File: src/rtl/alu_commit.sv
// Commit stage: owns accum and Z/C/GIE flags, drives the register-file write port, squashes after a taken skip.
// Optional FLAG_SHADOW_EN adds irq_enter/irq_return with a shadow copy of {accum, z, c}.
module alu_commit #(
    parameter int DATA_W = 8,
    parameter int ADDR_W = 8
) (
    input  logic              clk,
    input  logic              reset,
    input  logic              in_valid,
    output logic              in_ready,
    input  logic [DATA_W-1:0] result,
    input  logic [ADDR_W-1:0] dest_addr,
    input  logic              accum_write,
    input  logic              reg_write,
    input  logic              z_write,
    input  logic              zout,
    input  logic              c_write,
    input  logic              cout,
    input  logic              gie_write,
    input  logic              gieout,
    input  logic              skip,
    output logic              rf_wen,
    output logic [ADDR_W-1:0] rf_waddr,
    output logic [DATA_W-1:0] rf_wdata,
    input  logic              rf_ack,
    output logic [DATA_W-1:0] accum,
    output logic              z_flag,
    output logic              c_flag,
    output logic              gie,
`ifdef FLAG_SHADOW_EN
    input  logic              irq_enter,
    input  logic              irq_return,
`endif
    output logic              squash
);

    typedef enum logic {RUN, WAIT_RF} state_t;

    state_t            state_q, state_d;
    logic [DATA_W-1:0] accum_q, accum_d;
    logic              z_q, z_d, c_q, c_d, gie_q, gie_d;
    logic              skip_pending_q, skip_pending_d;
    logic              rf_wen_q, rf_wen_d;
    logic [ADDR_W-1:0] rf_waddr_q, rf_waddr_d;
    logic [DATA_W-1:0] rf_wdata_q, rf_wdata_d;
    logic              squash_q, squash_d;
    logic              accept;

`ifdef FLAG_SHADOW_EN
    logic [DATA_W-1:0] s_accum_q, s_accum_d;
    logic              s_z_q, s_z_d, s_c_q, s_c_d;

    assign in_ready = (state_q == RUN) && !irq_enter && !irq_return;
`else
    assign in_ready = (state_q == RUN);
`endif

    assign accept = in_valid && in_ready;

    always_comb begin
        state_d        = state_q;
        accum_d        = accum_q;
        z_d            = z_q;
        c_d            = c_q;
        gie_d          = gie_q;
        skip_pending_d = skip_pending_q;
        rf_wen_d       = rf_wen_q;
        rf_waddr_d     = rf_waddr_q;
        rf_wdata_d     = rf_wdata_q;
        squash_d       = 1'b0;
`ifdef FLAG_SHADOW_EN
        s_accum_d      = s_accum_q;
        s_z_d          = s_z_q;
        s_c_d          = s_c_q;
`endif
        if (state_q == RUN) begin
`ifdef FLAG_SHADOW_EN
            // Interrupt strobes hold off acceptance, so they never coincide with a commit.
            if (irq_enter) begin
                s_accum_d      = accum_q;
                s_z_d          = z_q;
                s_c_d          = c_q;
                gie_d          = 1'b0;
                skip_pending_d = 1'b0;
            end else if (irq_return) begin
                accum_d = s_accum_q;
                z_d     = s_z_q;
                c_d     = s_c_q;
                gie_d   = 1'b1;
            end else
`endif
            if (accept) begin
                if (skip_pending_q) begin
                    // Discarded instruction: its own skip is ignored too.
                    skip_pending_d = 1'b0;
                    squash_d       = 1'b1;
                end else begin
                    if (accum_write) accum_d = result;
                    if (z_write)     z_d     = zout;
                    if (c_write)     c_d     = cout;
                    if (gie_write)   gie_d   = gieout;
                    skip_pending_d = skip;
                    if (reg_write) begin
                        rf_wen_d   = 1'b1;
                        rf_waddr_d = dest_addr;
                        rf_wdata_d = result;
                        state_d    = WAIT_RF;
                    end
                end
            end
        end else if (rf_ack) begin
            rf_wen_d = 1'b0;
            state_d  = RUN;
        end
    end

    // NOTE: state uses non-blocking assignments only; next-state values come from always_comb.
    always_ff @(posedge clk or posedge reset) begin
        if (reset) begin
            state_q        <= RUN;
            accum_q        <= '0;
            z_q            <= 1'b0;
            c_q            <= 1'b0;
            gie_q          <= 1'b0;
            skip_pending_q <= 1'b0;
            rf_wen_q       <= 1'b0;
            rf_waddr_q     <= '0;
            rf_wdata_q     <= '0;
            squash_q       <= 1'b0;
`ifdef FLAG_SHADOW_EN
            s_accum_q      <= '0;
            s_z_q          <= 1'b0;
            s_c_q          <= 1'b0;
`endif
        end else begin
            state_q        <= state_d;
            accum_q        <= accum_d;
            z_q            <= z_d;
            c_q            <= c_d;
            gie_q          <= gie_d;
            skip_pending_q <= skip_pending_d;
            rf_wen_q       <= rf_wen_d;
            rf_waddr_q     <= rf_waddr_d;
            rf_wdata_q     <= rf_wdata_d;
            squash_q       <= squash_d;
`ifdef FLAG_SHADOW_EN
            s_accum_q      <= s_accum_d;
            s_z_q          <= s_z_d;
            s_c_q          <= s_c_d;
`endif
        end
    end

    assign rf_wen   = rf_wen_q;
    assign rf_waddr = rf_waddr_q;
    assign rf_wdata = rf_wdata_q;
    assign accum    = accum_q;
    assign z_flag   = z_q;
    assign c_flag   = c_q;
    assign gie      = gie_q;
    assign squash   = squash_q;

endmodule

File: config.mk
export PLATFORM = ihp-sg13g2
export DESIGN_NAME = alu_commit
export DESIGN_NICKNAME = d
export VERILOG_FILES = /design/src/rtl/alu_commit.sv
export SDC_FILE = /design/constraint.sdc
export NUM_CORES = 1
export LEC_CHECK = 0
export BUFFER_PORTS_ARGS = -buffer_cell sg13g2_buf_2
export CAP_MARGIN = 20
export CORE_MARGIN = 25
export CORE_UTILIZATION = 47
export CTS_BUF_LIST = sg13g2_buf_4 sg13g2_buf_8 sg13g2_buf_16
export DETAILED_ROUTE_END_ITERATION = 8
export PLACE_DENSITY_LB_ADDON = 0.08
export SLEW_MARGIN = 40
export SYNTH_ARGS = -nofsm -noshare
export SYNTH_HDL_FRONTEND = slang
export SYNTH_SLANG_ARGS = --single-unit
File: constraint.sdc
create_clock -name clk -period 1 [get_ports clk]
set_input_delay 0.1 -clock clk [delete_from_list [all_inputs] [get_ports clk]]
set_output_delay 0.1 -clock clk [all_outputs]
set_load 0.05 [all_outputs]
==> summary by stage, run 1 <==
Status
The flow ran to the end, and the final reports show no timing, DRC or antenna violations.

Floorplan
The chip width is 120 µm. Row generation in the floorplan step produced 18 rows. The effective utilization at floorplan is 48.4%.

The vertical die dimension is 120 µm. The core outline area is 4700 µm². Across the placement rows, the number of tap cells is 0.

The top-level I/O count is 59. The die covers 14300 µm².

Logic synthesis
By count the netlist is led by 31 x dfrbpq_1, 20 x mux2_1, 8 x mux2_2. By instance count, the leading cell after synthesis is dfrbpq_1. The largest family of logic cells by synthesized area is multiplexers. The share of the synthesized netlist area taken by xor and xnor gates is 0%.

Synthesis produced a netlist with a net count of 107. Of the post-synthesis cell area, the part taken by muxes is 22.9%. Synthesis inferred 31 register bits. Among all flip-flop cells after synthesis, the most frequent one is dfrbpq_1.

After synthesis, the cell types taking the most area are dfrbpq_1 67%, mux2_1 16%, mux2_2 7.0%, buf_8 2.1%, buf_16 2.0%. The synthesized design spends more area on one cell type than any other, namely dfrbpq_1. Each instance of the synthesized netlist takes up on average 29.2 µm².

The cell area that synthesis handed to floorplanning was 2280 µm². The synthesized netlist cell count is 78. The compound-gate portion of the synthesized area is 0.956%.

The sequential area share after synthesis is 66.7%. For this run, the number of Yosys warnings is 1. After synthesis, the netlist uses 14 different library cells. After synthesis, the largest area contributor takes up 66.7% of total cell area.

After Yosys synthesis, and, or, nand and nor cells account for 4.62% of the synthesized area.

Global route
For this run, the total global-route usage over all layers was measured as 4.91%. The wire length of the first global-routing pass is 6840 µm. The via count of the first global-routing pass is 913. The pin count of the biggest net entering global routing is 9. The number of antenna violations at the first check in global routing is 0. For this run the aggregate overflow at the end of global routing stands at 0.

Pwr
Of the total power, the share spent switching nets is 33.4%. The cell internal power dissipation is 0.00353 W. IR analysis of the VDD net gives a maximum drop of 7150 µV. The clock network burns 11.5% of the power. Combinational logic is responsible for 38.0% of the overall power. Sequential cells account for 50.5% of the total power. The cell leakage power is 127 nW.

The switching power of the nets is 0.00177 W. Dividing total power by cell area gives a power density of 1780 nW/µm².

Finish
The fill cell instance count of the final layout is 243. The area growth from synthesis to layout is 31.2%. Cells with a size suffix above 1 make up 54.9% of the layout. The number of antenna diodes in the final layout is 0. The net count of the finished layout is 183.

Clock tree
The root buffer cell chosen for the clock tree is buf_4. Counting the buffers created by CTS gives 9. The number of sinks handled by clock tree synthesis is 31. TritonCTS built the clock tree. In this run the number of H-tree levels came out at 3. The buffer levels on the longest clock path is 2. Clock latency on the worst-skew pair, taken at its later pin, is 210 ps. Clock-pin slew was measured on the worst setup and hold paths at 40 ps.

Drt
The routed wirelength normalized by instance count is 31.1 µm. For this run, design rule violations remaining after detail routing come to 0. The total detailed-routing wirelength is 4750 µm. The detailed router placed 828 vias in this run.

The detail-routed via count per cell is 5.41. The number of search-and-repair iterations in the first detailed-routing pass is 4. The number of antenna-violating nets in the routed design is 0.

The violation count after the first detailed-route iteration is 36.

Critical path
The worst setup path is launched from a flip-flop. For flop-to-flop paths, the worst setup slack is 60 ps. In this run the worst path has a maximum fanout of 8. In this run the critical register-to-register path is launched from state_q. The endpoint kind of the worst setup timing path is a flip-flop. The worst register-to-register path ends at rf_wdata[1]. The worst register-to-register path has a depth of 4.

The endpoint required time on the critical path is 1100 ps. Data arrives at the worst endpoint at 1030 ps. The critical setup path kind is reg2reg.

Timing
The number of failing setup endpoints in the final timing report is 0. Across all hold checks on the routed design, the worst slack comes to 75.6 ps. The transition time of the tightest slew-check pin is 208 ps. The smallest clock period supported by the final layout is computed as 936 ps. The clock skew is 2.56 ps. The number of max-fanout violations in the final report was 0.

The max-slew headroom at the worst pin is 91.7%. The maximum clock rate is 1070 MHz. The number of hold violations in the final report is 0. The number of slew-limit violations in the final report came to 0. Setup repair after global routing left no endpoint under its margin.

For the final routed database, the setup TNS stands at 0 ps. The final worst-path cycle share is 93.6%.

Placement
The total half-perimeter wirelength after legalization and detailed placement is 3890 µm. The global placement routability congestion is 0.547. The number of buffer cells added on primary ports is 58.

Job
The max capacitance violation total is 0.

Min path
The worst hold path terminates at rf_waddr[3]. The number of cells on the worst hold path is 2. The startpoint identified for the worst hold timing path is dest_addr[3]. The path class of the tightest hold or removal check is in2reg.
## per-stage QoR
stage | total power (W) | cell area [µm²] | std cells | setup slack, ps | util, %
2_1_floorplan | 0.00411 | 2280 | 78 | 151 | -
4_1_cts | 0.00535 | 2970 | 153 | 22.1 | 63.2
6_report | 0.00530 | 2990 | 153 | 64.1 | 63.5
3_3_place_gp | 0.00470 | 2840 | 143 | 70.6 | 60.3
3_5_place_dp | 0.00473 | 2840 | 143 | 35.9 | 60.3
5_1_grt | 0.00553 | 2990 | 153 | 12.6 | 63.5
## worst max-delay path by stage
stage | from | endpoint | slack (ps)
global placement | state_q | rf_wdata[0] | 70
floorplan | state_q | rf_waddr[0] | 150
detailed placement | state_q | rf_wdata[1] | 40
CTS | state_q | rf_wdata[1] | 20
finish | state_q | rf_wdata[1] | 60
global route | state_q | rf_wdata[4] | 10
## critical path: stages, from the launching register on
cell and delay (ps):
dfrbpq_1 210, nor2_2 100, and3_2 190, buf_4 140
mux2_2 190
## per-layer routing
layer   track usage (%)  routed length (µm)
Metal2             12.5                2580
Metal4                0                  26
Metal5                0                   0
Metal3             7.73                2140
## power by group through the flow
stage / Sequential [W] / Clock (W) / Combinational [W]
finish: 0.00268 / 0.000608 / 0.00202
global route: 0.00273 / 0.000682 / 0.00212
CTS: 0.00269 / 0.000627 / 0.00204
detailed placement: 0.00270 / 0 / 0.00204
global placement: 0.00268 / 0 / 0.00202
floorplan: 0.00360 / 0 / 0.000511
## final cells by class
class	count	area, µm²	share of cell area [%]
clock inverters	1	5.44	0.182
multi-input cells	41	651	21.8
clock buffers	9	131	4.37
repair buffers	68	664	22.2
flip-flops and latches	31	1520	50.9
inverters	3	16.3	0.547
## repair_timing
item,4_1_cts,5_1_grt
gates resized for setup,0,4
setup buffers,0,0
setup endpoints to repair,0,24
hold buffers,0,0
hold endpoints to repair,0,0
## kinds of logic after synthesis
kind of cell | after synthesis
AOI/OAI and AO/OA | 2
buffers and inverters | 6
DFF | 31
muxes | 28
and+or+nand+nor | 11
## sequential cells by signal, summed over array words and instances, names as in the netlist
name and count:
rf_waddr 8, rf_wen 1, gie 1, squash 1
accum 8, skip_pending_q 1, z_flag 1, c_flag 1
rf_wdata 8, state_q 1
## layout by cell type, fill, tap and decap left out, drive strengths merged
cell    synthesis  layout
a21o            1       1
nor2            1       1
o21ai           1       1
and3            1       1
buf             3      77
nor2b           3       3
and2            2       2
inv             3       4
dfrbpq         31      31
nand3           3       3
mux2           28      28
nand2b          1       1
(Power assumes the default switching activity.)
==> run 2, diff against run 1 <==
==> config.mk (replaced) <==
export PLATFORM = ihp-sg13g2
export DESIGN_NAME = alu_commit
export DESIGN_NICKNAME = d
export VERILOG_FILES = /design/src/rtl/alu_commit.sv
export SDC_FILE = /design/constraint.sdc
export NUM_CORES = 1
export LEC_CHECK = 0
export CAP_MARGIN = 20
export CORE_MARGIN = 25
export CORE_UTILIZATION = 50
export CTS_BUF_LIST = sg13g2_buf_4 sg13g2_buf_8 sg13g2_buf_16
export DETAILED_ROUTE_END_ITERATION = 8
export DONT_BUFFER_PORTS = 1
export PLACE_DENSITY_LB_ADDON = 0.08
export SYNTH_ARGS = -nofsm -noshare
export SYNTH_HDL_FRONTEND = slang
export SYNTH_SLANG_ARGS = --single-unit
==> summary by stage, run 2 (synthesis results as in run 1) <==
Critical path
The launching element type of the critical path is a flip-flop. The longest individual stage delay on the worst path is 200 ps (about the same). Grouping stages by cell kind, the critical path spends the most delay in simple AND/OR/NAND/NOR gates. The signal on the critical path passes through nor2_2, and3_2, buf_4, mux2_2. The endpoint required time on the critical path is 1090 ps (about the same). The signal arrival time at the worst endpoint was 1040 ps (about the same).

The critical path's slowest cell is dfrbpq_1. The worst-path maximum fanout is 8 (unchanged). The worst setup path is captured at a flip-flop. The worst setup path is of the reg2reg kind. The sum of buffers and inverters on the critical path is 1 (unchanged).

Floorplan
The vertical die dimension came to 117 µm (-1.8%). The row count came to 17 (-1). The area enclosed by the die boundary is 13800 µm² (-3.5%). The top-level I/O count is 59 (unchanged). The well-tap cell count is 0 (unchanged). The chip width was 117 µm (-1.8%).

The effective utilization at floorplan is 53.1% (+4.7 points). The core outline area is 4290 µm² (-8.8%).

Drt
The detail-routed via count per cell was 5.81 (+7.3%). The number of search-and-repair iterations in the first detailed-routing pass came to 4 (unchanged). The via count is 720 (-13%). The number of antenna-violating nets in the routed design was 0 (unchanged). The total detailed-routing wirelength came to 4360 µm (-8.2%). The number of DRC violations after detailed routing was 0 (unchanged). The violation count after the first detailed-route iteration is 43 (+19%). The routed wirelength normalized by instance count is 35.2 µm (+13%).

Timing
The maximum clock rate was 1060 MHz (-0.83%). The final worst-path cycle share is 94.4% (+0.79 points). The worst slack on hold paths is 16.9 ps (-58.7 ps). The transition time of the tightest slew-check pin is 235 ps (+27.6 ps). The clock period minus worst slack came to 944 ps (+7.87 ps).

The aggregate negative setup slack was 0 ps (unchanged). The clock skew was 3.36 ps (+0.802 ps). The number of max-fanout violations in the final report is 0 (unchanged). The number of slew-limit violations in the final report came to 0 (unchanged). The setup slack of the critical path after layout is 56.2 ps (-7.87 ps). The max-slew headroom at the worst pin was 90.6% (-1.1 points).

The number of failing setup endpoints in the final timing report is 0 (unchanged). Setup repair after global routing could not meet its margin everywhere. The number of hold violations in the final report is 0 (unchanged).

Finish
The number of nets at the end of the flow is 154 (-16%). The most common library cell in the layout ignoring fill and taps is buf_1. The antenna diode count came to 0 (unchanged). The area growth from synthesis to layout is 16.3%. The share of layout cells above drive strength 1 is 20.2% (-35 points). The area taken by flip-flops and latches is 1520 µm² (unchanged). The area occupied by multi-input gates is 651 µm² (unchanged). In the layout the commonest cells are 33 x buf_1, 31 x dfrbpq_1, 20 x mux2_1, 11 x buf_4, 8 x mux2_2. The fill cell instance count of the final layout is 208 (-14%).

Placement
The number of buffer cells added on primary ports came to 0 (-100%). The total half-perimeter wirelength after legalization and detailed placement is 3650 µm (-6.2%). The global placement routability congestion came to 0.537 (-1.7%).

The post-place setup slack is 17.4 ps (-18.5 ps).

Clock tree
The buffer cell driving the clock tree root is buf_4. The clock transition at the registers of the reported paths was 40 ps (about the same). The number of clock buffers inserted by TritonCTS is 9 (unchanged). The number of sinks handled by clock tree synthesis is 31 (unchanged). The buffer levels on the longest clock path is 2 (unchanged). The worst-skew pair later-pin latency was 210 ps (about the same). The number of buffers added for setup after CTS is 0 (unchanged). The number of levels in the clock H-tree is 3 (unchanged). TritonCTS built the clock tree.

Pwr
The sum of internal, switching and leakage power is 0.00509 W (-4.1%). The maximum vdd ir drop was 8270 µV (+16%). The power density normalized to cell area is 1920 nW/µm² (+8.1%).

The cell leakage power was 120 nW (-5.8%).

Global route
The via count of the first global-routing pass was 835 (-8.5%). The wire length of the first global-routing pass is 6310 µm (-7.7%). The total congestion overflow after global routing is 0 (unchanged). The pin count of the biggest net entering global routing is 9 (unchanged). The number of antenna violations at the first check in global routing is 0 (unchanged).

The global routing usage summed across all routing layers is 4.49% (-0.42 points).

Job
The max capacitance violation total came to 0 (unchanged).

Min path
The class of the tightest hold or removal check is in2reg.

Status
The run finished with clean final reports.
## run 2: changes by cell type in the layout (fill, tap and decap cells not counted)
cell,delta
dlygate4sd3_1,+1
buf_1,+29
buf_2,-57
buf_8,-2
## run 2: final timing paths
path,from,end,slack (ps),depth (start not counted)
max reg2reg,state_q,rf_wdata[5],60,4
max in group asynchronous,reset,squash,580,2
min in group asynchronous,reset,state_q,120,1
min,dest_addr[2],rf_waddr[2],20,1
min reg2reg,rf_wen,rf_wen,300,2
max,state_q,rf_wdata[5],60,4
## run 2: per-stage QoR
step                      std cells  cell area, µm²  util (%)
after floorplan                  78            2280         -
after detailed placement        113            2490      58.2
after global routing            124            2650      61.8
after global placement          113            2490      58.2
final                           124            2650      61.8
after CTS                       123            2630      61.4
## run 2: per-layer routing
layer / up-vias / routed length [µm] / GRT usage (%)
Metal1: 385 / - / -
Metal2: 333 / 2200 / 10.5
Metal3: 2 / 2160 / 7.71
Metal4: 0 / 0 / 0
Metal5: - / 0 / 0
## run 2: final cells by class
type	instances	area share [%]
Clock inverter	1	0.205
Inverter	3	0.616
Timing Repair Buffer	39	12.3
Multi-Input combinational cell	41	24.6
Sequential cell	31	57.3
Clock buffer	9	4.93
## run 2: timing repair
action                                 CTS  global route
setup endpoints to repair                0            17
resized for setup                        0             2
hold buffers                             0             1
endpoints found under the hold margin    0             1
## run 2: worst reg2reg max path, stage by stage, from the launching register on
cell and delay, ps:
dfrbpq_1 200, nor2_2 110, and3_2 190, buf_4 140
mux2_2 190
## run 2: report_power, final
part / switching, W / internal, W
Sequential: 0.000193 / 0.00248
Clock: 0.000269 / 0.000331
Combinational: 0.00125 / 0.000558
Total: 0.00171 / 0.00337
==> run 3, diff against run 2 <==
--- a/config.mk
+++ b/config.mk
@@ -12,6 +12,7 @@
 export DETAILED_ROUTE_END_ITERATION = 8
 export DONT_BUFFER_PORTS = 1
 export PLACE_DENSITY_LB_ADDON = 0.08
+export RECOVER_POWER = 50
 export SYNTH_ARGS = -nofsm -noshare
 export SYNTH_HDL_FRONTEND = slang
 export SYNTH_SLANG_ARGS = --single-unit
==> constraint.sdc (replaced) <==
create_clock -name clk -period 1.1 [get_ports clk]
set_input_delay 0.11 -clock clk [delete_from_list [all_inputs] [get_ports clk]]
set_output_delay 0.11 -clock clk [all_outputs]
set_load 0.05 [all_outputs]
==> summary by stage, run 3 (synthesis results as in run 1) <==
Drt
The violation count after the first detailed-route iteration came to 24 (-44%). The number of antenna-violating nets in the routed design is 0 (unchanged). The detail-routed via count per cell is 6.45 (+11%). The via count is 606 (-16%).

The number of search-and-repair iterations in the first detailed-routing pass was 3 (-1). The total detailed-routing wirelength is 4230 µm (-3.0%). The number of DRC violations after detailed routing came to 0 (unchanged). The routed wirelength normalized by instance count is 45.0 µm (+28%).

Timing
The maximum clock rate came to 984 MHz (-7.2%). Setup repair after global routing left no endpoint under its margin. The final worst-path cycle share is 92.4% (-2.0 points). The number of slew-limit violations in the final report is 0 (unchanged). The number of max-fanout violations in the final report is 0 (unchanged). The number of hold violations in the final report was 0 (unchanged).

The number of failing setup endpoints in the final timing report is 0 (unchanged). The aggregate negative setup slack is 0 ps (unchanged). The clock skew is 3.30 ps (-0.0541 ps). The transition time of the tightest slew-check pin was 259 ps (+24.0 ps). The max-slew headroom at the worst pin is 89.7% (-0.96 points).

The clock period minus worst slack is 1020 ps (+72.7 ps).

Floorplan
The vertical die dimension is 117 µm (unchanged). The area enclosed by the die boundary was 13800 µm² (unchanged). The core outline area came to 4290 µm² (unchanged). The effective utilization at floorplan is 53.1% (unchanged). The row count is 17 (unchanged).

The top-level I/O count came to 59 (unchanged). The chip width came to 117 µm (unchanged). The well-tap cell count is 0 (unchanged).

Pwr
The cell leakage power is 134 nW (+12%). The maximum vdd ir drop is 9090 µV (+9.9%). The power density normalized to cell area is 1840 nW/µm² (-4.1%). The cell internal power dissipation is 0.00290 W (-14%).

The switching power of the nets is 0.00150 W (-13%). The fraction of power consumed by the clock network came to 12.4% (+0.6 points). The share of total power consumed by net switching is 34.1% (+0.37 points).

The sequential power share is 76.9% (+24 points). The combinational power share is 10.8% (-25 points).

Clock tree
The clock transition at the registers of the reported paths is 40 ps (about the same). The number of buffers added for setup after CTS is 0 (unchanged). The hold buffer count at cts is 0 (unchanged).

The worst-skew pair later-pin latency is 210 ps (about the same). The buffer levels on the longest clock path is 2 (unchanged). The number of levels in the clock H-tree is 3 (unchanged). The CTS tree is done. The buffer cell driving the clock tree root is buf_4. The post-cts gate resize count is 0 (unchanged). The number of sinks handled by clock tree synthesis came to 31 (unchanged). The number of clock buffers inserted by TritonCTS is 9 (unchanged).

Critical path
The worst-path maximum fanout is 8 (unchanged). The count of cells along the worst register-to-register path is 4 (unchanged). The signal arrival time at the worst endpoint is 1110 ps (+70 ps).

The worst register-to-register path ends at rf_wdata[5]. The reg-to-reg setup timing slack came to 80 ps (+30 ps). The startpoint identified for the worst register-to-register timing path is skip_pending_q. The critical path is of the reg2reg type. The worst setup path is captured at a flip-flop.

STA classifies the critical path startpoint as a flip-flop. The endpoint required time on the critical path was 1190 ps (+100 ps). The critical path launch point is skip_pending_q.

The endpoint of the most critical setup path is rf_wdata[5].

Placement
The count of placed standard cells including taps came to 84 (-26%). The total half-perimeter wirelength after legalization and detailed placement came to 3500 µm (-4.0%). The global placement routability congestion is 0.539 (+0.32%). The number of buffer cells added on primary ports was 0 (unchanged).

Min path
In this run the worst hold path is classified as in2reg.

Finish
The number of nets at the end of the flow is 124 (-19%). In the layout the commonest cells are 31 x dfrbpq_1, 20 x mux2_1, 9 x buf_4, 8 x mux2_2, 7 x buf_1. The number of standard cells in the final layout excluding fillers is 94 (-24%). Compared with the post-synthesis result, the final layout area differs by 4.94%.

The core utilization of the finished layout came to 55.7% (-6.1 points). The library cell used most frequently in the layout, excluding fill and tap cells, is dfrbpq_1. The share of layout cells above drive strength 1 came to 21.3% (+1.1 points).

The antenna diode count is 0 (unchanged).

Global route
The via count of the first global-routing pass is 697 (-17%). The pin count of the biggest net entering global routing is 9 (unchanged). The global routing usage summed across all routing layers is 4.39% (-0.10 points). The wire length of the first global-routing pass came to 5850 µm (-7.3%). The number of antenna violations at the first check in global routing is 0 (unchanged). The total congestion overflow after global routing is 0 (unchanged).

Status
The run finished with clean final reports.

Job
The max capacitance violation total is 0 (unchanged).
## run 3: cell types whose count changed in the layout (fill, tap and decap cells not counted), sizes merged
cell,before,now
buf,47,18
dlygate4sd3,1,0
## run 3: metal layers
metal | global-route usage, % | wire length [µm]
Metal4 | 0 | 6
Metal5 | 0 | 0
Metal3 | 7.84 | 2110
Metal2 | 9.90 | 2110
## run 3: worst min-delay path by stage
| stage | from | endpoint | cells after the start |
|---|---|---|---|
| 6_report | result[1] | accum[1] | 1 |
| 5_1_grt | zout | z_flag | 1 |
| 2_1_floorplan | dest_addr[0] | rf_waddr[0] | 1 |
| 3_5_place_dp | dest_addr[4] | rf_waddr[4] | 1 |
| 4_1_cts | dest_addr[2] | rf_waddr[2] | 1 |
| 3_3_place_gp | result[7] | accum[7] | 1 |
## run 3: worst max-delay path, stage by stage (launching register included)
cell	delay (ps)
dfrbpq_1	210
nor2_2	100
and3_1	210
buf_2	180
mux2_2	200
## run 3: area by class of cell
cell class,instances,area (µm²)
inverter,3,16.3
clock buffer,9,131
fill,212,1900
clock inverter,1,5.44
timing repair buffer,9,68.9
multi-input combinational,41,650
sequential,31,1520
## run 3: power by group through the flow
stage / clock network [W] / logic [W] / registers, W
final: 0.000544 / 0.000474 / 0.00338
after global routing: 0.000603 / 0.000522 / 0.00346
after CTS: 0.000562 / 0.000478 / 0.00342
after detailed placement: 0 / 0.000479 / 0.00343
after global placement: 0 / 0.000467 / 0.00343
after floorplan: 0 / 0.000464 / 0.00327
## run 3: stage by stage
step	setup slack [ps]	total power [W]	instance area [µm²]	hold WS (ps)
detailed placement	96.7	0.00391	2260	240
finish	83.5	0.00440	2390	25.6
global placement	121	0.00389	2260	240
global route	18.5	0.00458	2390	2.59
CTS	80.6	0.00446	2390	15.4
floorplan	246	0.00374	2280	239
